This run uses the ASAP7 PDK with modified .lib files. The gates' delay, capacitance and power values were changed, so the results differ from those of the original ASAP7. The other PDK files (.lef, .gds, wire RC) are unchanged.

$ cat src/rtl/write_back_arbiter.sv
// Write-back arbiter: merges pipeline writes with a queued debug port.
// Optional WB_ARB_STATS_EN builds the debug commit counter.
package wb_arb_pkg;

  typedef enum logic [1:0] {
    IDLE,
    PEND,
    FORCE
  } arb_state_t;

  function automatic int clogb2(input int v);
    int r;
    int x;
    r = 0;
    x = v;
    for (int i = 0; i < 32; i++) begin
      if (x > 0) begin
        r++;
        x = x >> 1;
      end
    end
    return r;
  endfunction

endpackage

module write_back_arbiter
  import wb_arb_pkg::*;
#(
  parameter  int CANT_REGISTROS      = 32,
  parameter  int CANT_BITS_REGISTROS = 32,
  parameter  int FIFO_DEPTH          = 4,
  parameter  int MAX_WAIT            = 8,
  localparam int AW = clogb2(CANT_REGISTROS - 1),
  localparam int DW = CANT_BITS_REGISTROS
) (
  input  logic          i_clock,
  input  logic          i_soft_reset,
  input  logic [AW-1:0] i_registro_destino,
  input  logic [DW-1:0] i_data_write,
  input  logic          i_RegWrite,
  input  logic          i_dbg_valid,
  input  logic [AW-1:0] i_dbg_registro,
  input  logic [DW-1:0] i_dbg_data,
  output logic          o_dbg_ready,
  output logic          o_rf_we,
  output logic [AW-1:0] o_rf_addr,
  output logic [DW-1:0] o_rf_data,
  output logic          o_stall,
  output logic          o_dbg_pending,
  output logic [15:0]   o_dbg_commits
);

  localparam int PW = $clog2(FIFO_DEPTH);
  localparam int CW = PW + 1;
  localparam int WW = $clog2(MAX_WAIT + 1);
  localparam logic [CW-1:0] FULL = CW'(FIFO_DEPTH);
  localparam logic [WW-1:0] WMAX = WW'(MAX_WAIT);

  logic [AW-1:0] q_addr [FIFO_DEPTH];
  logic [DW-1:0] q_data [FIFO_DEPTH];
  logic [PW-1:0] wr_ptr;
  logic [PW-1:0] rd_ptr;
  logic [CW-1:0] count;
  logic [CW-1:0] count_nx;
  logic [WW-1:0] wait_cnt;
  logic [WW-1:0] wait_nx;
  arb_state_t    state;
  arb_state_t    state_nx;

  logic          push;
  logic          pop;
  logic          grant_p;
  logic          lost;
  logic [AW-1:0] head_addr;
  logic [DW-1:0] head_data;

  assign o_dbg_ready   = (count != FULL);
  assign o_dbg_pending = (count != '0);
  assign push          = i_dbg_valid && o_dbg_ready;
  assign head_addr     = q_addr[rd_ptr];
  assign head_data     = q_data[rd_ptr];

  // During a forced slot the pipeline is ignored; otherwise it has priority.
  assign pop     = o_stall || (o_dbg_pending && !i_RegWrite);
  assign grant_p = !o_stall && i_RegWrite;
  assign lost    = (state == PEND) && grant_p;

  assign count_nx = count
                  + {{(CW-1){1'b0}}, push}
                  - {{(CW-1){1'b0}}, pop};

  // Next wait count and next state; starvation of the queue forces a slot.
  always_comb begin
    wait_nx  = wait_cnt;
    state_nx = (count_nx != '0) ? PEND : IDLE;
    if (state == IDLE || pop) begin
      wait_nx = '0;
    end else if (lost && wait_cnt != WMAX) begin
      wait_nx = wait_cnt + 1'b1;
    end
    if (lost && wait_nx == WMAX) begin
      state_nx = FORCE;
    end
  end

  // Arbiter state, wait counter and registered stall flag.
  always_ff @(posedge i_clock or negedge i_soft_reset) begin
    if (!i_soft_reset) begin
      state    <= IDLE;
      wait_cnt <= '0;
      o_stall  <= 1'b0;
    end else begin
      state    <= state_nx;
      wait_cnt <= wait_nx;
      o_stall  <= (state_nx == FORCE);
    end
  end

  // Debug queue pointers and occupancy.
  always_ff @(posedge i_clock or negedge i_soft_reset) begin
    if (!i_soft_reset) begin
      wr_ptr <= '0;
      rd_ptr <= '0;
      count  <= '0;
    end else begin
      if (push) wr_ptr <= wr_ptr + 1'b1;
      if (pop)  rd_ptr <= rd_ptr + 1'b1;
      count <= count_nx;
    end
  end

  // Queue storage; no reset needed since occupancy gates every read.
  always_ff @(posedge i_clock) begin
    if (push) begin
      q_addr[wr_ptr] <= i_dbg_registro;
      q_data[wr_ptr] <= i_dbg_data;
    end
  end

  // Registered register-file port; register 0 is never written.
  always_ff @(posedge i_clock or negedge i_soft_reset) begin
    if (!i_soft_reset) begin
      o_rf_we   <= 1'b0;
      o_rf_addr <= '0;
      o_rf_data <= '0;
    end else if (pop) begin
      o_rf_we   <= (head_addr != '0);
      o_rf_addr <= head_addr;
      o_rf_data <= head_data;
    end else if (grant_p) begin
      o_rf_we   <= (i_registro_destino != '0);
      o_rf_addr <= i_registro_destino;
      o_rf_data <= i_data_write;
    end else begin
      o_rf_we   <= 1'b0;
    end
  end

`ifdef WB_ARB_STATS_EN
  logic [15:0] commits;

  // Count debug writes that actually reach the register file.
  always_ff @(posedge i_clock or negedge i_soft_reset) begin
    if (!i_soft_reset) begin
      commits <= '0;
    end else if (pop && head_addr != '0) begin
      commits <= commits + 16'd1;
    end
  end

  assign o_dbg_commits = commits;
`else
  assign o_dbg_commits = '0;
`endif

endmodule

$ cat config.mk
export PLATFORM = asap7
export DESIGN_NAME = write_back_arbiter
export DESIGN_NICKNAME = d
export VERILOG_FILES = /design/src/rtl/write_back_arbiter.sv
export SDC_FILE = /design/constraint.sdc
export NUM_CORES = 1
export LEC_CHECK = 0
export ABC_AREA = 1
export BUFFER_PORTS_ARGS = -buffer_cell BUFx2_ASAP7_75t_R
export CAP_MARGIN = 20
export CORE_UTILIZATION = 53
export CORNER = TC
export DETAILED_ROUTE_END_ITERATION = 8
export GPL_TIMING_DRIVEN = 0
export PLACE_DENSITY_LB_ADDON = 0.08
export SETUP_SLACK_MARGIN = 50.0
export SLEW_MARGIN = 20
export SYNTH_ARGS = -nofsm -noshare
export SYNTH_HDL_FRONTEND = slang
export SYNTH_SLANG_ARGS = --single-unit
export TC_NLDM_LIB_FILES = /design/modified/asap7sc7p5t_AO_RVT_TT_nldm_211120.lib /design/modified/asap7sc7p5t_INVBUF_RVT_TT_nldm_220122.lib /design/modified/asap7sc7p5t_OA_RVT_TT_nldm_211120.lib /design/modified/asap7sc7p5t_SIMPLE_RVT_TT_nldm_211120.lib /design/modified/asap7sc7p5t_SEQ_RVT_TT_nldm_220123.lib
$ cat constraint.sdc
# times in ps, capacitances in fF
create_clock -name i_clock -period 420 [get_ports i_clock]
set_input_delay 63 -clock i_clock [delete_from_list [all_inputs] [get_ports i_clock]]
set_output_delay 63 -clock i_clock [all_outputs]
set_load 10 [all_outputs]
$ cat asap7_excerpts/config.mk
# Excerpt of asap7/config.mk
# The design's config.mk overrides what is set with ?=.
export DONT_USE_CELLS          = *x1p*_ASAP7* *xp*_ASAP7*
export DONT_USE_CELLS          += SDF* ICG*
export PLACE_DENSITY ?= 0.60
export MIN_ROUTING_LAYER       ?= M2
export MIN_CLK_ROUTING_LAYER   ?= M4
export MAX_ROUTING_LAYER       ?= M7
$ cat asap7_excerpts/tech.lef
# Excerpt of asap7/lef/asap7_tech_1x_201209.lef
LAYER M1
  TYPE ROUTING ;
  DIRECTION VERTICAL ;
  PITCH 0.036 ;
  WIDTH 0.018 ;
END M1
LAYER M2
  TYPE ROUTING ;
  DIRECTION HORIZONTAL ;
  WIDTH 0.018 ;
  PITCH 0.045 0.036 ;
END M2
LAYER M3
  TYPE ROUTING ;
  DIRECTION VERTICAL ;
  PITCH 0.036 ;
  WIDTH 0.018 ;
END M3
LAYER M4
  TYPE ROUTING ;
  DIRECTION HORIZONTAL ;
  PITCH 0.048 ;
  WIDTH 0.024 ;
END M4
LAYER M5
  TYPE ROUTING ;
  DIRECTION VERTICAL ;
  PITCH 0.048 ;
  WIDTH 0.024 ;
END M5
LAYER M6
  TYPE ROUTING ;
  DIRECTION HORIZONTAL ;
  PITCH 0.064 ;
  WIDTH 0.032 ;
END M6
LAYER M7
  TYPE ROUTING ;
  DIRECTION VERTICAL ;
  PITCH 0.064 ;
  WIDTH 0.032 ;
  TYPE ROUTING ;
  DIRECTION VERTICAL ;
END M7
# Excerpt of asap7/lef/asap7sc7p5t_28_R_1x_220121a.lef
SITE asap7sc7p5t
  CLASS CORE ;
  SIZE 0.054 BY 0.270 ;
END asap7sc7p5t
$ cat asap7_excerpts/setRC.tcl
# Excerpt of asap7/setRC.tcl
# kohm/um and fF/um, for estimates until the routed wires are extracted.
set_layer_rc -layer M2 -resistance 4.62311E-02 -capacitance 1.84542E-01
set_layer_rc -layer M3 -resistance 3.63251E-02 -capacitance 1.53955E-01
set_layer_rc -layer M4 -resistance 2.03083E-02 -capacitance 1.89434E-01
set_layer_rc -layer M5 -resistance 1.93005E-02 -capacitance 1.71593E-01
set_layer_rc -layer M6 -resistance 1.18619E-02 -capacitance 1.76146E-01
set_layer_rc -layer M7 -resistance 1.25311E-02 -capacitance 1.47030E-01
set_wire_rc -signal -resistance 3.23151E-02 -capacitance 1.73323E-01
set_wire_rc -clock -resistance 5.13971E-02 -capacitance 1.44549E-01
$ cat asap7_excerpts/modified/cells.lib
/* Modified .lib (not the original ASAP7 values) */
/* An excerpt, not the whole library; the values are the modified ones that the flow read. It holds,
   for a selection of cell families, the type with the most total area after synthesis (run 1). It
   also covers part of the worst setup path after synthesis (run 1). Some of that path's arcs have
   their delay table, with only the index points near the path's slews and loads. Of an arc's
   conditions, only those that set its delay on the path are kept. The other tables are samples, cut
   to their first index points. Units and nominal conditions, the same in each file, are given once.
   Other cells, attributes and tables are omitted. */
/* /design/modified/asap7sc7p5t_AO_RVT_TT_nldm_211120.lib (modified) */
library (asap7sc7p5t_AO_RVT_TT_nldm_211120) {
  delay_model : table_lookup;
  capacitive_load_unit (1,ff);
  leakage_power_unit : "1pW";
  time_unit : "1ps";
  voltage_unit : "1V";
  nom_voltage : 0.7;
  lu_table_template (delay_template_7x7_x1) {
    variable_1 : input_net_transition;
    variable_2 : total_output_net_capacitance;
  }
  power_lut_template (power_template_7x7_x1) {
    variable_1 : input_transition_time;
    variable_2 : total_output_net_capacitance;
  }
  cell (AO21x1_ASAP7_75t_R) {
    area : 0.08748;
    leakage_power () {
      value : 269.359;
    }
    pin (Y) {
      direction : output;
      function : "(A1 * A2) + (B)";
      internal_power () {
        related_pin : "B";
        when : "(!A1 * !A2)";
        rise_power (power_template_7x7_x1) {
          index_1 ("5, 10, 20");
          index_2 ("0.72, 1.44, 2.88");
          values ( \
            "0.131394, 0.136664, 0.140979", \
            "0.125986, 0.130958, 0.135431", \
            "0.120687, 0.124878, 0.130523" \
          );
        }
      }
    }
    pin (A1) {
      direction : input;
      capacitance : 0.572706;
    }
    pin (A2) {
      direction : input;
      capacitance : 0.587121;
    }
    pin (B) {
      direction : input;
      capacitance : 0.587859;
    }
  }
  cell (AOI21x1_ASAP7_75t_R) {
    area : 0.11664;
    pin (Y) {
      direction : output;
      function : "(!A1 * !B) + (!A2 * !B)";
      timing () {
        related_pin : "B";
        timing_sense : negative_unate;
        timing_type : combinational;
        when : "(A1 * !A2)";
        cell_fall (delay_template_7x7_x1) {
          index_1 ("80, 160");
          index_2 ("5.76, 11.52");
          values ( \
            "24.3316, 34.2228", \
            "32.8109, 46.4103" \
          );
        }
      }
    }
    pin (A1) {
      direction : input;
      capacitance : 1.1459;
    }
    pin (A2) {
      direction : input;
      capacitance : 0.992188;
    }
    pin (B) {
      direction : input;
      capacitance : 1.1684;
    }
  }
}
/* /design/modified/asap7sc7p5t_INVBUF_RVT_TT_nldm_220122.lib (modified) */
library (asap7sc7p5t_INVBUF_RVT_TT_nldm_211120) {
  lu_table_template (delay_template_7x7_x1) {
    variable_1 : input_net_transition;
    variable_2 : total_output_net_capacitance;
  }
  cell (BUFx2_ASAP7_75t_R) {
    area : 0.0729;
    leakage_power () {
      value : 162.347;
    }
    pin (Y) {
      direction : output;
      function : "A";
      timing () {
        related_pin : "A";
        timing_sense : positive_unate;
        timing_type : combinational;
        cell_rise (delay_template_7x7_x1) {
          index_1 ("5, 10, 20");
          index_2 ("1.44, 2.88");
          values ( \
            "15.0824, 18.0353", \
            "16.6656, 19.5565", \
            "19.5428, 22.4532" \
          );
        }
      }
    }
    pin (A) {
      direction : input;
      capacitance : 0.395366;
    }
  }
  cell (INVx1_ASAP7_75t_R) {
    area : 0.04374;
    leakage_power () {
      value : 101.294;
    }
    pin (Y) {
      direction : output;
      function : "!A";
      timing () {
        related_pin : "A";
        timing_sense : negative_unate;
        timing_type : combinational;
        cell_rise (delay_template_7x7_x1) {
          index_1 ("10, 20, 40");
          index_2 ("5.76, 11.52, 23.04");
          values ( \
            "29.0254, 51.9559, 97.7417", \
            "32.7821, 55.5922, 101.511", \
            "40.3615, 63.1381, 108.876" \
          );
        }
      }
    }
    pin (A) {
      direction : input;
      capacitance : 0.657124;
    }
  }
}
/* /design/modified/asap7sc7p5t_OA_RVT_TT_nldm_211120.lib (modified) */
library (asap7sc7p5t_OA_RVT_TT_nldm_211120) {
  lu_table_template (delay_template_7x7_x1) {
    variable_1 : input_net_transition;
    variable_2 : total_output_net_capacitance;
  }
  cell (OAI21x1_ASAP7_75t_R) {
    area : 0.11664;
    leakage_power () {
      value : 236.744;
    }
    pin (Y) {
      direction : output;
      function : "(!A1 * !A2) + (!B)";
      timing () {
        related_pin : "B";
        timing_sense : negative_unate;
        timing_type : combinational;
        when : "(!A1 * A2)";
        cell_rise (delay_template_7x7_x1) {
          index_1 ("40, 80, 160");
          index_2 ("0.72, 1.44");
          values ( \
            "8.83258, 10.9163", \
            "11.8141, 14.7104", \
            "15.8348, 19.8244" \
          );
        }
      }
    }
    pin (A1) {
      direction : input;
      capacitance : 0.867672;
    }
    pin (A2) {
      direction : input;
      capacitance : 0.742948;
    }
    pin (B) {
      direction : input;
      capacitance : 0.975538;
    }
  }
}
/* /design/modified/asap7sc7p5t_SIMPLE_RVT_TT_nldm_211120.lib (modified) */
library (asap7sc7p5t_SIMPLE_RVT_TT_nldm_211120) {
  lu_table_template (delay_template_7x7_x1) {
    variable_1 : input_net_transition;
    variable_2 : total_output_net_capacitance;
  }
  power_lut_template (power_template_7x7_x1) {
    variable_1 : input_transition_time;
    variable_2 : total_output_net_capacitance;
  }
  cell (AND3x1_ASAP7_75t_R) {
    area : 0.08748;
    leakage_power () {
      value : 129.98;
    }
    pin (Y) {
      direction : output;
      function : "(A * B * C)";
      timing () {
        related_pin : "A";
        timing_sense : positive_unate;
        timing_type : combinational;
        cell_rise (delay_template_7x7_x1) {
          index_1 ("5, 10, 20");
          index_2 ("0.72, 1.44, 2.88");
          values ( \
            "21.2461, 24.915, 31.1896", \
            "22.503, 26.2178, 32.4203", \
            "25.2831, 28.8912, 35.1547" \
          );
        }
      }
    }
    pin (A) {
      direction : input;
      capacitance : 0.560267;
    }
    pin (B) {
      direction : input;
      capacitance : 0.525364;
    }
    pin (C) {
      direction : input;
      capacitance : 0.524675;
    }
  }
  cell (FAx1_ASAP7_75t_R) {
    area : 0.20412;
    leakage_power () {
      value : 354.356;
    }
    pin (CON) {
      direction : output;
      function : "(!A * !B) + (!A * !CI) + (!B * !CI)";
    }
    pin (SN) {
      direction : output;
      function : "(A * B * !CI) + (A * !B * CI) + (!A * B * CI) + (!A * !B * !CI)";
      timing () {
        related_pin : "CI";
        timing_sense : non_unate;
        timing_type : combinational;
        cell_fall (delay_template_7x7_x1) {
          index_1 ("5, 10");
          index_2 ("1.44, 2.88, 5.76");
          values ( \
            "52.5157, 80.6314, 136.692", \
            "53.8906, 82.1636, 138.254" \
          );
        }
      }
    }
    pin (A) {
      direction : input;
      capacitance : 1.58946;
    }
    pin (B) {
      direction : input;
      capacitance : 1.73714;
    }
    pin (CI) {
      direction : input;
      capacitance : 1.30018;
    }
  }
  cell (NAND2x1_ASAP7_75t_R) {
    area : 0.08748;
    leakage_power () {
      value : 124.993;
    }
    pin (Y) {
      direction : output;
      function : "(!A) + (!B)";
      timing () {
        related_pin : "A";
        timing_sense : negative_unate;
        timing_type : combinational;
        cell_rise (delay_template_7x7_x1) {
          index_1 ("5, 10");
          index_2 ("0.72, 1.44, 2.88");
          values ( \
            "9.33939, 12.0072, 17.2105", \
            "10.8833, 13.6386, 18.8246" \
          );
        }
      }
    }
    pin (A) {
      direction : input;
      capacitance : 0.762441;
    }
    pin (B) {
      direction : input;
      capacitance : 0.762555;
    }
  }
  cell (NOR2x1_ASAP7_75t_R) {
    area : 0.08748;
    leakage_power () {
      value : 192.027;
    }
    pin (Y) {
      direction : output;
      function : "(!A * !B)";
      timing () {
        related_pin : "B";
        timing_sense : negative_unate;
        timing_type : combinational;
        cell_rise (delay_template_7x7_x1) {
          index_1 ("20, 40, 80");
          index_2 ("1.44, 2.88");
          values ( \
            "9.49512, 12.9738", \
            "12.2483, 16.7164", \
            "15.8148, 21.7805" \
          );
        }
      }
      internal_power () {
        related_pin : "B";
        rise_power (power_template_7x7_x1) {
          index_1 ("5, 10");
          index_2 ("0.72, 1.44, 2.88");
          values ( \
            "0.303348, 0.309293, 0.313565", \
            "0.293731, 0.302878, 0.305416" \
          );
        }
      }
    }
    pin (A) {
      direction : input;
      capacitance : 1.02139;
    }
    pin (B) {
      direction : input;
      capacitance : 1.03752;
    }
  }
  cell (OR3x1_ASAP7_75t_R) {
    area : 0.08748;
    leakage_power () {
      value : 135.338;
    }
    pin (Y) {
      direction : output;
      function : "(A) + (B) + (C)";
      timing () {
        related_pin : "A";
        timing_sense : positive_unate;
        timing_type : combinational;
        cell_rise (delay_template_7x7_x1) {
          index_1 ("5, 10");
          index_2 ("0.72, 1.44, 2.88");
          values ( \
            "11.5751, 14.2375, 19.2972", \
            "13.0329, 15.6904, 20.758" \
          );
        }
      }
    }
    pin (A) {
      direction : input;
      capacitance : 0.632915;
    }
    pin (B) {
      direction : input;
      capacitance : 0.591776;
    }
    pin (C) {
      direction : input;
      capacitance : 0.592082;
    }
  }
  cell (TIEHIx1_ASAP7_75t_R) {
    area : 0.04374;
    leakage_power () {
      value : 1.82381;
    }
    pin (H) {
      direction : output;
      function : "1";
    }
  }
  cell (XOR2x2_ASAP7_75t_R) {
    area : 0.16038;
    leakage_power () {
      value : 387.658;
    }
    pin (Y) {
      direction : output;
      function : "(A * !B) + (!A * B)";
      timing () {
        related_pin : "A";
        timing_sense : positive_unate;
        timing_type : combinational;
        when : "!B";
        cell_rise (delay_template_7x7_x1) {
          index_1 ("5, 10, 20");
          index_2 ("1.44, 2.88, 5.76");
          values ( \
            "21.2775, 24.8861, 31.0706", \
            "22.3918, 25.9979, 32.1823", \
            "24.4578, 28.0471, 34.21" \
          );
        }
      }
    }
    pin (A) {
      direction : input;
      capacitance : 1.03134;
    }
    pin (B) {
      direction : input;
      capacitance : 1.08867;
    }
  }
}
/* /design/modified/asap7sc7p5t_SEQ_RVT_TT_nldm_220123.lib (modified) */
library (asap7sc7p5t_SEQ_RVT_TT_nldm_220123) {
  lu_table_template (delay_template_7x7) {
    variable_1 : input_net_transition;
    variable_2 : total_output_net_capacitance;
  }
  power_lut_template (passive_power_template_7x1) {
    variable_1 : input_transition_time;
  }
  cell (DFFASRHQNx1_ASAP7_75t_R) {
    area : 0.37908;
    pin (QN) {
      direction : output;
      function : "IQN";
      timing () {
        related_pin : "CLK";
        timing_sense : non_unate;
        timing_type : rising_edge;
        cell_fall (delay_template_7x7) {
          index_1 ("5, 10");
          index_2 ("0.72, 1.44, 2.88");
          values ( \
            "30.8666, 34.2985, 39.6575", \
            "31.8764, 35.3162, 40.6778" \
          );
        }
      }
    }
    pin (CLK) {
      direction : input;
      capacitance : 0.467528;
    }
    pin (D) {
      direction : input;
      capacitance : 0.567296;
    }
    pin (RESETN) {
      direction : input;
      capacitance : 0.747188;
    }
    pin (SETN) {
      direction : input;
      capacitance : 1.09024;
    }
    ff (IQN,IQNN) {
      clear : "!SETN";
      clocked_on : "CLK";
      next_state : "!D";
      preset : "!RESETN";
    }
  }
  cell (DFFHQNx1_ASAP7_75t_R) {
    area : 0.2916;
    leakage_power () {
      value : 413.527;
    }
    pin (QN) {
      direction : output;
      function : "IQN";
    }
    pin (CLK) {
      direction : input;
      capacitance : 0.479483;
      internal_power () {
        when : "(!D * !QN)";
        fall_power (passive_power_template_7x1) {
          index_1 ("5, 10, 20");
          values ( \
            "0.45907, 0.456324, 0.451605" \
          );
        }
      }
    }
    pin (D) {
      direction : input;
      capacitance : 0.56441;
    }
    ff (IQN,IQNN) {
      clocked_on : "CLK";
      next_state : "!D";
    }
  }
}
# results with the modified .lib
# --- After elaboration in Yosys (flattened, before gate mapping) ---
# Memories as Yosys holds them, arrays and structs flattened.
# Index checks and enable logic that the tools add are counted.
classes:
  add_sub_neg: 5
  eq_ne: 5
  mux: 12
  reduce_logical: 16
op_table:
  columns: ["cell", "n"]
  rows:
  - ["2-to-1 mux 32 bit", 2]
  - ["2-to-1 mux 5 bit", 2]
  - ["nonzero test 5 bit", 2]
  - ["2-to-1 mux 4 bit", 2]
  - ["logical AND 1 bit", 6]
  - ["nonzero test 3 bit", 2]
  - ["2-to-1 mux 1 bit", 5]
  - ["adder 2 x 1 -> 2 bit (second input constant)", 2]
  - ["adder 4 x 1 -> 4 bit (second input constant)", 1]
  - ["equality test 4 bit (second input constant)", 1]
  - ["inequality test 4 bit (second input constant)", 1]
  - ["adder 3 x 1 -> 3 bit", 1]
  - ["inequality test 3 bit (second input constant)", 1]
  - ["subtractor 3 x 1 -> 3 bit", 1]
  - ["equality test 2 x 1 -> 1 bit (second input constant)", 1]
  - ["equality test 2 bit (second input constant)", 1]
  - ["logical NOT 1 bit", 2]
  - ["logical NOT 2 bit", 1]
  - ["logical OR 1 bit", 2]
  - ["2-to-1 mux 2 bit", 1]
  - ["nonzero test 2 bit", 1]
totals:
  register_bits: 52
  ramBits: 148
  inputBits: 78
  out_inout_bits: 57
  elab_cells: 49
  n_memories: 2
memory_table:
  columns: ["memory", "words", "width", "rd", "rd_ports_with_merged_regs", "write_ports", "line", "source"]
  rows:
  - ["q_data", 4, 32, 1, 0, 1, "61", "logic [DW-1:0] q_data [FIFO_DEPTH];"]
  - ["q_addr", 4, 5, 1, 0, 1, "60", "logic [AW-1:0] q_addr [FIFO_DEPTH];"]

# --- Longest topological paths before layout ---
# Gate-level depths: netlist (run 1).
depth:
  depth_word: 10
  depth_mapped: 11
  depth_no_buf: 10

# --- Worst setup path before layout (run 1) ---
# OpenSTA, ideal clock, no wires.
synth_timing:
  kind: "register to register"
  start: "register o_stall"
  end: "register state[0]"
  setup_time_ps: 11.0
  arrival_time_ps: 240.6
  t_required_ps: 409.0
  path_slack_ps: 168.5
  path_stages_with_launch: 9
  n_path_buf: 0
  period_less_slack_ps: 251.5
  path_cell_list: "DFFASRHQNx1 > INVx1 > AOI21x1 > NOR2x1 > OA21x2 > FAx1 > OAI21x1 > NOR3x1 > AOI21x1"
synth_between:
  elab_chain_len: 9
  word_cells_on_any_way: 14
  classes_between: "1 x add/sub; 1 x eq/ne; 4 x mux; 8 x reduce/logical"
synth_rtl:
  columns: ["element", "line", "source"]
  rows:
  - ["start, declared", "49", "output logic o_stall,"]
  - ["start signal, assigned", "116", "o_stall <= (state_nx == FORCE);"]
  - ["logical NOT 1 bit", "86", "assign grant_p = !o_stall && i_RegWrite;"]
  - ["logical AND 1 bit", "86", null]
  - ["logical AND 1 bit", "87", "assign lost = (state == PEND) && grant_p;"]
  - ["logical AND 1 bit", "99", "end else if (lost && wait_cnt != WMAX) begin"]
  - ["2-to-1 mux 4 bit", "99", null]
  - ["2-to-1 mux 4 bit", "97", "if (state == IDLE || pop) begin"]
  - ["equality test 4 bit", "102", "if (lost && wait_nx == WMAX) begin"]
  - ["logical AND 1 bit", "102", null]
  - ["2-to-1 mux 2 bit (*)", "102", null]
  - ["net state_nx[0]", "69", "arb_state_t state_nx;"]
  - ["end signal, assigned", "114", "state <= state_nx;"]
  - ["end, declared", "68", "arb_state_t state;"]
# Mark *: on every way through the listed nets, which the timed path passes. The rest lies on a longest branch.
# A chain may end at the register's enable or synchronous reset.

# --- Worst setup path in the final report (run 1) ---
layout_timing:
  start: "register count[1]"
  end: "output o_dbg_ready"
layout_between:
  elab_chain_len: 1
layout_rtl:
  columns: ["element", "line", "source"]
  rows:
  - ["start, declared", "64", "logic [CW-1:0] count;"]
  - ["start signal, assigned", "129", "count <= count_nx;"]
  - ["inequality test 3 bit", "78", "assign o_dbg_ready = (count != FULL);"]
  - ["end, declared", "45", "output logic o_dbg_ready,"]
# Every way passes these cells.

# --- Use of the excerpt's cells after synthesis (run 1) ---
synth_cells_by_type:
  columns: ["lib_cell", "n", "area_um2"]
  rows:
  - ["DFFHQNx1", 148, 43.157]
  - ["AO21x1", 266, 23.270]
  - ["DFFASRHQNx1", 51, 19.333]
  - ["NOR2x1", 177, 15.484]
  - ["OAI21x1", 36, 4.199]
  - ["BUFx2", 56, 4.082]
  - ["INVx1", 60, 2.624]
  - ["AOI21x1", 19, 2.216]
  - ["AND3x1", 23, 2.012]
  - ["NAND2x1", 9, 0.787]
  - ["XOR2x2", 4, 0.642]
  - ["FAx1", 1, 0.204]
  - ["OR3x1", 2, 0.175]
  - ["TIEHIx1", 1, 0.044]
  - ["other types (22)", 127, 16.388]
  - ["all cells", 980, 134.617]

# --- Worst setup path after synthesis (run 1), arc by arc ---
# OpenSTA, ideal clock, no wires.
synth_launch:
  kind: "register to register"
  launch_clk_at_ps: 0.0
synth_path_arcs:
  columns: ["lib_cell", "pins", "edges", "input_slew_ps", "fanout", "load_cap_fF", "arc_delay_ps", "t_out_ps"]
  rows:
  - ["DFFASRHQNx1", "CLK -> QN", "rise -> fall", 0.0, 3, 2.57, 37.5, 37.5]
  - ["INVx1", "A -> Y", "fall -> rise", 21.2, 3, 12.15, 58.6, 96.0]
  - ["AOI21x1", "B -> Y", "rise -> fall", 109.1, 8, 7.93, 31.6, 127.7]
  - ["NOR2x1", "B -> Y", "fall -> rise", 37.0, 2, 1.77, 12.8, 140.5]
  - ["OA21x2", "A1 -> Y", "rise -> rise", 16.0, 1, 1.30, 16.0, 156.5]
  - ["FAx1", "CI -> SN", "rise -> fall", 7.7, 2, 1.63, 57.0, 213.5]
  - ["OAI21x1", "B -> Y", "fall -> rise", 46.5, 1, 1.20, 10.8, 224.3]
  - ["NOR3x1", "C -> Y", "rise -> fall", 13.4, 1, 1.17, 9.7, 234.0]
  - ["AOI21x1", "B -> Y", "fall -> rise", 11.3, 1, 0.57, 6.6, 240.6]
synth_path_end:
  arrival_time_ps: 240.6
  t_required_ps: 409.0
  path_slack_ps: 168.5

# results with the modified .lib
==> results.toml, run 1 <==
[status]
outcome = "finished clean"

[worst_setup_path]
rrSetupSlack_ps = 164
reg2reg_depth = 9
arrival_ps = 196
r2r-start = "o_stall"
crit_type = "reg -> out"
cp_max_fo = 5
startpoint_type = "flip-flop"
worstPathRequired_ps = 357
timing.rr.end = "state[0]"
endpoint_kind = "output port"

[power_and_ir_drop]
p_per_area_mw_per_mm2 = 21200
power.leakage_nw = 210
irDropWorstVdd_mv = 7.74

[cts]
ctsHoldBuffers = 0
worstSkewPairLatency_ps = 70
clkTransAtPathRegs_ps = 16
clock_path_buffers = 2
tritoncts = "built"
cts_made_buffers = 17
ctsResizeCount = 0
htreeDepth = 4
clock-root-buffer = "BUFx4"
numClockSinks = 199
cts_setup_buffers = 0

[finish]
final_cells = 1311
nets = 1261
area_growth_pct = 15.0
antenna_cells = 0
drive_above_1_share_pct = 25.0

[drt]
vias_per_cell = 7.12
drt_iter0_drc = 160
top_layer = "M5"
wl_m4_um = 347
wl_per_cell_um = 2.34
wirelength_mm = 3.07
drtAntennaViolNets = 0
wl_m3_mm = 1.39
wl_m2_mm = 1.25
routed-via-count = 9335
first_pass_iters = 4
drc_errors = 0

[min_path]
holdPathStages = 3
whs_endpoint = "o_rf_data[12]"
min_from = "i_data_write[12]"
hold_path.class = "in -> reg"

[logic_synthesis]
yosysTopAreaCellShare_pct = 32.1
synth_cells = 980
yosys.cell_count.top_type = "AO21x1"
synthArstFlopShare_pct = 25.6
synth_top_area_cell = "DFFHQNx1"
ys.warnings.count = 1
yosys_register_bits = 199
synth_common_cells = "AO21x1 (266), NOR2x1 (177), DFFHQNx1 (148)"
ys.flop_type = "DFFHQNx1"
synth_seq_area_share_pct = 46.4
synth_area_um2 = 135
ys_top_cells_by_area = "DFFHQNx1 (32%), AO21x1 (17%), DFFASRHQNx1 (14%), NOR2x1 (12%), OAI21x1 (3.1%)"
syn_area_per_cell_um2 = 0.137
synth_cell_types = 36

[placement]
dp.cells = 1279
port_buffers = 118
dp_hpwl_mm = 2.21
place.gp.congestion = 0.562

[timing]
maxSlewHeadroom_pct = 18.4
finClkSkew_ps = 4.98
fmax_mhz = 3860
drv_slew = 0
final-hold-violation-count = 0
min_period_ps = 259
holdWs_ps = 10.4
rsz0062_at_grt = "false"
fin_crit_sh_pct = 61.6
finalSetupViolCount = 0
worst_pin_slew_ps = 261
setup_tns_ps = 0

[floorplanning]
start_util_pct = 54.1
fp-row-count = 58
die_area_um2 = 322
die_w_um = 17.9
core_area_um2 = 249
io_pins = 135
die_y_um = 17.9

[job]
max-cap-violations = 0

[global_routing]
grt_pass1_wl_mm = 4.53
track_usage_pct = 11.4
grt_start_max_net_pins = 52
globalRouteOverflowTotal = 0
grt_pass1_vias = 8281
sequential cells by signal, summed over array words and instances (netlist names):
signal and cells:
wait_cnt 4, o_rf_data 32, rd_ptr 2, count 3
wr_ptr 2, q_data 128, q_addr 20, o_rf_addr 5
o_stall 1, o_rf_we 1, state 1
layer usage:
metal / GRT usage (%) / vias up
M5: 2.28 / 0
M6: 0 / 0
M4: 3.25 / 80
M7: 0 / -
M2: 29.0 / 5072
M1: - / 3600
M3: 21.6 / 583
metrics by stage:
stage | util (%) | setup slack (ps) | power, mW | area (µm²)
finish | 62.2 | 161 | 3.29 | 155
global route | 62.2 | 153 | 3.38 | 155
CTS | 62.2 | 159 | 3.29 | 155
detailed placement | 60.1 | 133 | 2.89 | 149
global placement | 60.1 | 133 | 2.88 | 149
floorplan | - | 168 | 2.64 | 137
worst max-delay path by stage:
stage | from | slack [ps] | end
after CTS | count[1] | 159 | o_dbg_ready
after global placement | i_RegWrite | 133 | state[0]
after detailed placement | i_RegWrite | 133 | state[0]
after floorplan | o_stall | 168 | state[0]
final | count[1] | 161 | o_dbg_ready
after global routing | count[1] | 153 | o_dbg_ready
critical path, stage by stage, from the launching register on:
cell	delay, ps
DFFASRHQNx1	53
INVx1	18
NOR2x1	12
NAND2x1	11
BUFx2	33
power by group:
group / internal (mW) / switching, mW / leakage (nW)
Sequential: 0.855 / 0.201 / 77.5
Clock: 0.188 / 0.211 / 9.28
Combinational: 0.916 / 0.916 / 124
layout by cell type, fill, tap and decap left out, types with 4 or more instances in the layout:
cell         instances
AND3x1              23
AO21x1             266
AO21x2              40
AOI21x1             19
BUFx10              17
BUFx12f              8
BUFx2              174
BUFx3               12
BUFx4f               8
BUFx6f               5
DFFASRHQNx1         51
DFFHQNx1           148
INVx1               61
NAND2x1              9
NOR2x1             177
NOR3x1               4
OA21x2               6
OAI21x1             36
OAI22x1             25
TIEHIx1             51
TIELOx1             16
XOR2x2               4
cell families (layout without fill, tap and decap cells):
kind of cell / after synthesis / count (layout) / share of synthesized area (%)
XOR/XNOR: 4 / 4 / 0.477
other: 2 / 67 / 0.0650
buffers and inverters: 150 / 300 / 8.61
adder cells (fa/ha/maj): 1 / 1 / 0.152
flip-flops: 199 / 199 / 46.4
AND/OR/NAND/NOR: 225 / 225 / 15.3
AO/OA/AOI/OAI: 399 / 399 / 29.0
cell type report:
| type | instances | area (µm²) |
|---|---|---|
| fill | 1419 | 93.9 |
| sequential | 199 | 62.5 |
| multi-input combinational | 629 | 60.4 |
| buffer | 89 | 8.89 |
| timing repair buffer | 118 | 8.60 |
| clock buffer | 19 | 3.75 |
| tap | 116 | 3.38 |
| tie | 67 | 2.93 |
| inverter | 61 | 2.70 |
| clock inverter | 13 | 1.56 |
(Power assumes the default switching activity.)
==> run 2, diff against run 1 <==
clock period = 270 ps   (was 420 ps; I/O delays follow)
# results with the modified .lib
==> results.toml, run 2 (synthesis results as in run 1) <==
[status]
outcome = "finished clean"

[power_and_ir_drop]
power.leakage_nw = 224
p_seq_share_pct = 31.3
swShare_pct = 40.2
switchingPower_mw = 2.10
p_int_mw = 3.13
p_per_area_mw_per_mm2 = 31700
p_comb_share_pct = 56.2
pwr-share-clk_pct = 12.5
irDropWorstVdd_mv = 13.4

[worst_setup_path]
worstPathRequired_ps = 325
arrival_ps = 273
worst_path_max_delay_cell = "FAx1"
worstPathCellList = "BUFx6f > NAND2x2 > OAI21x1 > INVx3 > NOR2x1 > OA21x2 > FAx1 > BUFx3 > OAI21x1 > NOR3x1 > AOI21x1"
cp_max_fo = 4
reg2reg_depth = 11
startpoint_type = "flip-flop"
crit_type = "reg -> reg"
endpoint_kind = "flip-flop"
slowest_delay_ps = 49
cp_common_cell = "OAI21x1"

[drt]
wirelength_mm = 3.15
wl_per_cell_um = 2.21
first_pass_iters = 4
drc_errors = 0
vias_per_cell = 7.02
drt_iter0_drc = 164
drtAntennaViolNets = 0
routed-via-count = 9990

[global_routing]
track_usage_pct = 11.7
grt_start_max_net_pins = 52
grt_pass1_vias = 8884
grt_pass1_wl_mm = 4.71
globalRouteOverflowTotal = 0

[timing]
setup_tns_ps = 0
fin_crit_sh_pct = 80.6
drv_slew = 0
rsz0062_at_grt = "true"
min_period_ps = 218
finalSetupViolCount = 0
maxSlewHeadroom_pct = 82.0
final-hold-violation-count = 0
finClkSkew_ps = 6.94
fmax_mhz = 4590
worst_pin_slew_ps = 57.5

[placement]
dpl_cell_area_um2 = 149
dp_hpwl_mm = 2.20
place.gp.congestion = 0.564
port_buffers = 118

[floorplanning]
fp-row-count = 58
die_y_um = 17.9
io_pins = 135
die_area_um2 = 322
start_util_pct = 54.1
core_area_um2 = 249
die_w_um = 17.9

[finish]
reg.largest.list = "q_data x128, o_rf_data x32, q_addr x20"
area_growth_pct = 22.5
largest_reg_flops = 128
drive_above_1_share_pct = 31.8
multi_input_area_um2 = 60.5
regArea_um2 = 62.5
antenna_cells = 0
fillCellCount = 1382
regMostFlops = "q_data"
nets = 1373
mostFrequentLayoutCell = "AO21x1"
final_cell_mix = "AO21x1 (266), BUFx2 (261), NOR2x1 (177)"
final_cell_area_um2 = 165

[cts]
numClockSinks = 199
htreeDepth = 4
clkTransAtPathRegs_ps = 17
tritoncts = "built"
cts_made_buffers = 17
clock-root-buffer = "BUFx4"
worstSkewPairLatency_ps = 70
clock_path_buffers = 2

[min_path]
holdPathStages = 4
hold_path.class = "in -> reg"

[job]
max-cap-violations = 0
-- run 2: worst paths after layout --
| check | slack, ps | endpoint | start |
|---|---|---|---|
| min | 1 | o_rf_addr[0] | i_registro_destino[0] |
| min reg2reg | 32 | o_rf_data[27] | o_rf_data[27] |
| min in group asynchronous | 13 | o_rf_data[28] | i_soft_reset |
| max | 52 | state[0] | count[0] |
| max reg2reg | 52 | state[0] | count[0] |
| max in group asynchronous | 201 | o_rf_data[24] | i_soft_reset |
-- run 2: power by group through the flow --
stage	clock, mW	combinational, mW	sequential [mW]
5_1_grt	0.679	3.05	1.66
3_5_place_dp	0	2.84	1.66
3_3_place_gp	0	2.83	1.66
6_report	0.655	2.94	1.64
2_1_floorplan	0	2.47	1.63
4_1_cts	0.656	2.89	1.64
-- run 2: metrics by stage --
step	hold slack [ps]	utilization [%]	power, mW	cells	setup WS, ps
3_5_place_dp	32.3	60.1	4.50	1279	2.21
5_1_grt	0.0509	66.3	5.38	1423	41.7
6_report	1.29	66.3	5.23	1423	52.3
2_1_floorplan	28.0	-	4.10	1045	33.9
3_3_place_gp	32.3	60.1	4.48	1279	3.80
4_1_cts	0.343	65.1	5.19	1392	46.8
-- run 2: what timing repair did --
action / 4_1_cts / 5_1_grt
pin swaps: 4 / 8
hold buffers: 71 / 19
resized for setup: 5 / 5
setup buffers: 10 / 10
endpoints found under the hold margin: 182 / 40
setup endpoints to repair: 7 / 5
-- run 2: layout make-up --
cell class	instances	area share, %
Buffer	89	5.39
Clock buffer	19	2.36
Clock inverter	13	1.31
Inverter	61	1.67
Multi-Input combinational cell	629	36.7
Sequential cell	199	37.9
Tap cell	116	2.05
Tie cell	67	1.78
Timing Repair Buffer	230	10.8
-- run 2: critical path, delay by kind of cell, from the launching register on --
kind,cells,cell delay (ps)
buf+inv,3,50
compound gates,4,43
flops,1,34
fa+ha+maj,1,49
simple gates,3,27
-- run 2: routing by layer --
layer	vias up	wire length (µm)	global-route usage [%]
M5	0	61	2.22
M7	-	0	0
M1	3824	-	-
M4	74	361	3.01
M6	0	0	0
M2	5427	1240	29.2
M3	665	1490	22.8
==> run 3, diff against run 2 <==
clock period = 206 ps   (was 270 ps; I/O delays follow)
# results with the modified .lib
==> results.toml, run 3 (synthesis results as in run 1) <==
[power_and_ir_drop]
pwr-share-clk_pct = 10.3
swShare_pct = 38.5
switchingPower_mw = 3.08
p_seq_share_pct = 27.3
p_per_area_mw_per_mm2 = 40500
p_comb_share_pct = 62.4
p_int_mw = 4.91
irDropWorstVdd_mv = 18.7
power.leakage_nw = 300

[finish]
final_cell_mix = "AO21x1 (266), BUFx2 (256), DFFHQNx1 (148)"
largest_reg_flops = 128
multi_input_area_um2 = 64.7
reg.largest.list = "q_data x128, o_rf_data x32, q_addr x20"
regMostFlops = "q_data"
fillCellCount = 1094
drive_above_1_share_pct = 43.7
mostFrequentLayoutCell = "AO21x1"
nets = 1527
final_util_pct = 79.3
antenna_cells = 0
regArea_um2 = 62.5
final_cell_area_um2 = 197
area_growth_pct = 46.4

[timing]
fmax_mhz = 4540
rsz0062_at_grt = "true"
maxSlewHeadroom_pct = 82.2
setup_tns_ps = -828
finalSetupViolCount = 139
min_period_ps = 220
fin_crit_sh_pct = 107
setup_slack_ps = -14.1
drv_slew = 0
finClkSkew_ps = 5.61
holdWs_ps = 4.07
worst_pin_slew_ps = 56.9
final-hold-violation-count = 0

[floorplanning]
core_area_um2 = 249
io_pins = 135
die_area_um2 = 322
fp-row-count = 58
start_util_pct = 54.1
die_w_um = 17.9
die_y_um = 17.9

[drt]
first_pass_iters = 4
wl_per_cell_um = 2.39
drt_iter0_drc = 227
vias_per_cell = 7.04
wl_m3_mm = 1.90
wl_m4_um = 411
wl_m2_mm = 1.36
wirelength_mm = 3.76
routed-via-count = 11100
drtAntennaViolNets = 0
drc_errors = 0

[placement]
dpl_cell_area_um2 = 152
place.gp.congestion = 0.562
dp_hpwl_mm = 2.21
port_buffers = 118
place_ws_ps = -32.8

[worst_setup_path]
arrival_ps = 276
startpoint_type = "flip-flop"
crit_type = "reg -> reg"
worstPathRequired_ps = 262
endpoint_kind = "flip-flop"
cp_max_fo = 4

[cts]
worstSkewPairLatency_ps = 70
htreeDepth = 4
clkTransAtPathRegs_ps = 17
cts_made_buffers = 17
numClockSinks = 199
clock-root-buffer = "BUFx4"
tritoncts = "built"
clock_path_buffers = 2

[global_routing]
globalRouteOverflowTotal = 0
track_usage_pct = 13.2
grt_pass1_wl_mm = 5.28
grt_pass1_vias = 9690
grt_start_max_net_pins = 52

[job]
max-cap-violations = 0

[status]
failed_checks = "negative setup slack"
outcome = "finished, violations left"

[min_path]
hold_path.class = "in -> reg"
-- run 3: changes by cell type in the layout (fill, tap and decap cells not counted), sizes merged --
cell	change
BUF	+153
CKINVDC	+1
-- run 3: worst paths after layout --
| kind | from | end | cells after the start | slack, ps |
|---|---|---|---|---|
| worst max-delay path | count[1] | state[0] | 10 | -14 |
| worst min register to register | o_rf_data[8] | o_rf_data[8] | 1 | 33 |
| min in group asynchronous | i_soft_reset | o_rf_data[28] | 4 | 6 |
| worst min-delay path | i_data_write[10] | o_rf_data[10] | 4 | 4 |
| max in group asynchronous | i_soft_reset | o_rf_data[17] | 5 | 144 |
| worst max register to register | count[1] | state[0] | 10 | -14 |
-- run 3: layout make-up --
cell class / instances / share of cell area, %
tie: 67 / 1.49
tap: 116 / 1.72
clock buffer: 18 / 1.77
buffer: 89 / 7.29
inverter: 61 / 1.52
clock inverter: 14 / 1.23
timing repair buffer: 384 / 20.5
sequential: 199 / 31.7
multi-input combinational: 629 / 32.8
-- run 3: timing repair --
item,in CTS,in global routing
hold buffers,137,7
gates cloned,22,9
endpoints found under the hold margin,185,29
setup endpoints to repair,235,240
resized for setup,234,137
setup buffers,54,35
pin swaps,24,29
-- run 3: metal layers --
metal | global-route usage (%) | vias to the layer above | share of wire, %
M1 | - | 4132 | -
M2 | 31.8 | 6069 | 36
M3 | 27.1 | 787 | 50
M4 | 3.06 | 108 | 11
M5 | 2.46 | 0 | 2.7
M6 | 0 | 0 | 0
M7 | 0 | - | 0
-- run 3: worst max-delay path: stages, from the launching register on --
cell and delay, ps:
DFFASRHQNx1 44, NAND2x2 17, OAI21x1 14, INVx3 11
NOR2x1 7, OA21x2 16, FAx1 52, BUFx3 22
OAI21x1 6, NOR3x1 9, AOI21x1 7
-- run 3: power by group through the flow --
stage                     Sequential (mW)  Clock, mW  Combinational (mW)
after CTS                            2.16      0.823                4.53
after detailed placement             2.18          0                3.81
after floorplan                      2.13          0                3.33
after global routing                 2.21      0.855                5.12
final                                2.18      0.823                4.98
after global placement               2.17          0                3.79
-- run 3: metrics by stage --
| stage | instances | total power, mW |
|---|---|---|
| after floorplan | 1045 | 5.46 |
| after global placement | 1279 | 5.97 |
| after detailed placement | 1279 | 5.99 |
| after CTS | 1524 | 7.52 |
| after global routing | 1577 | 8.19 |
| final | 1577 | 7.99 |
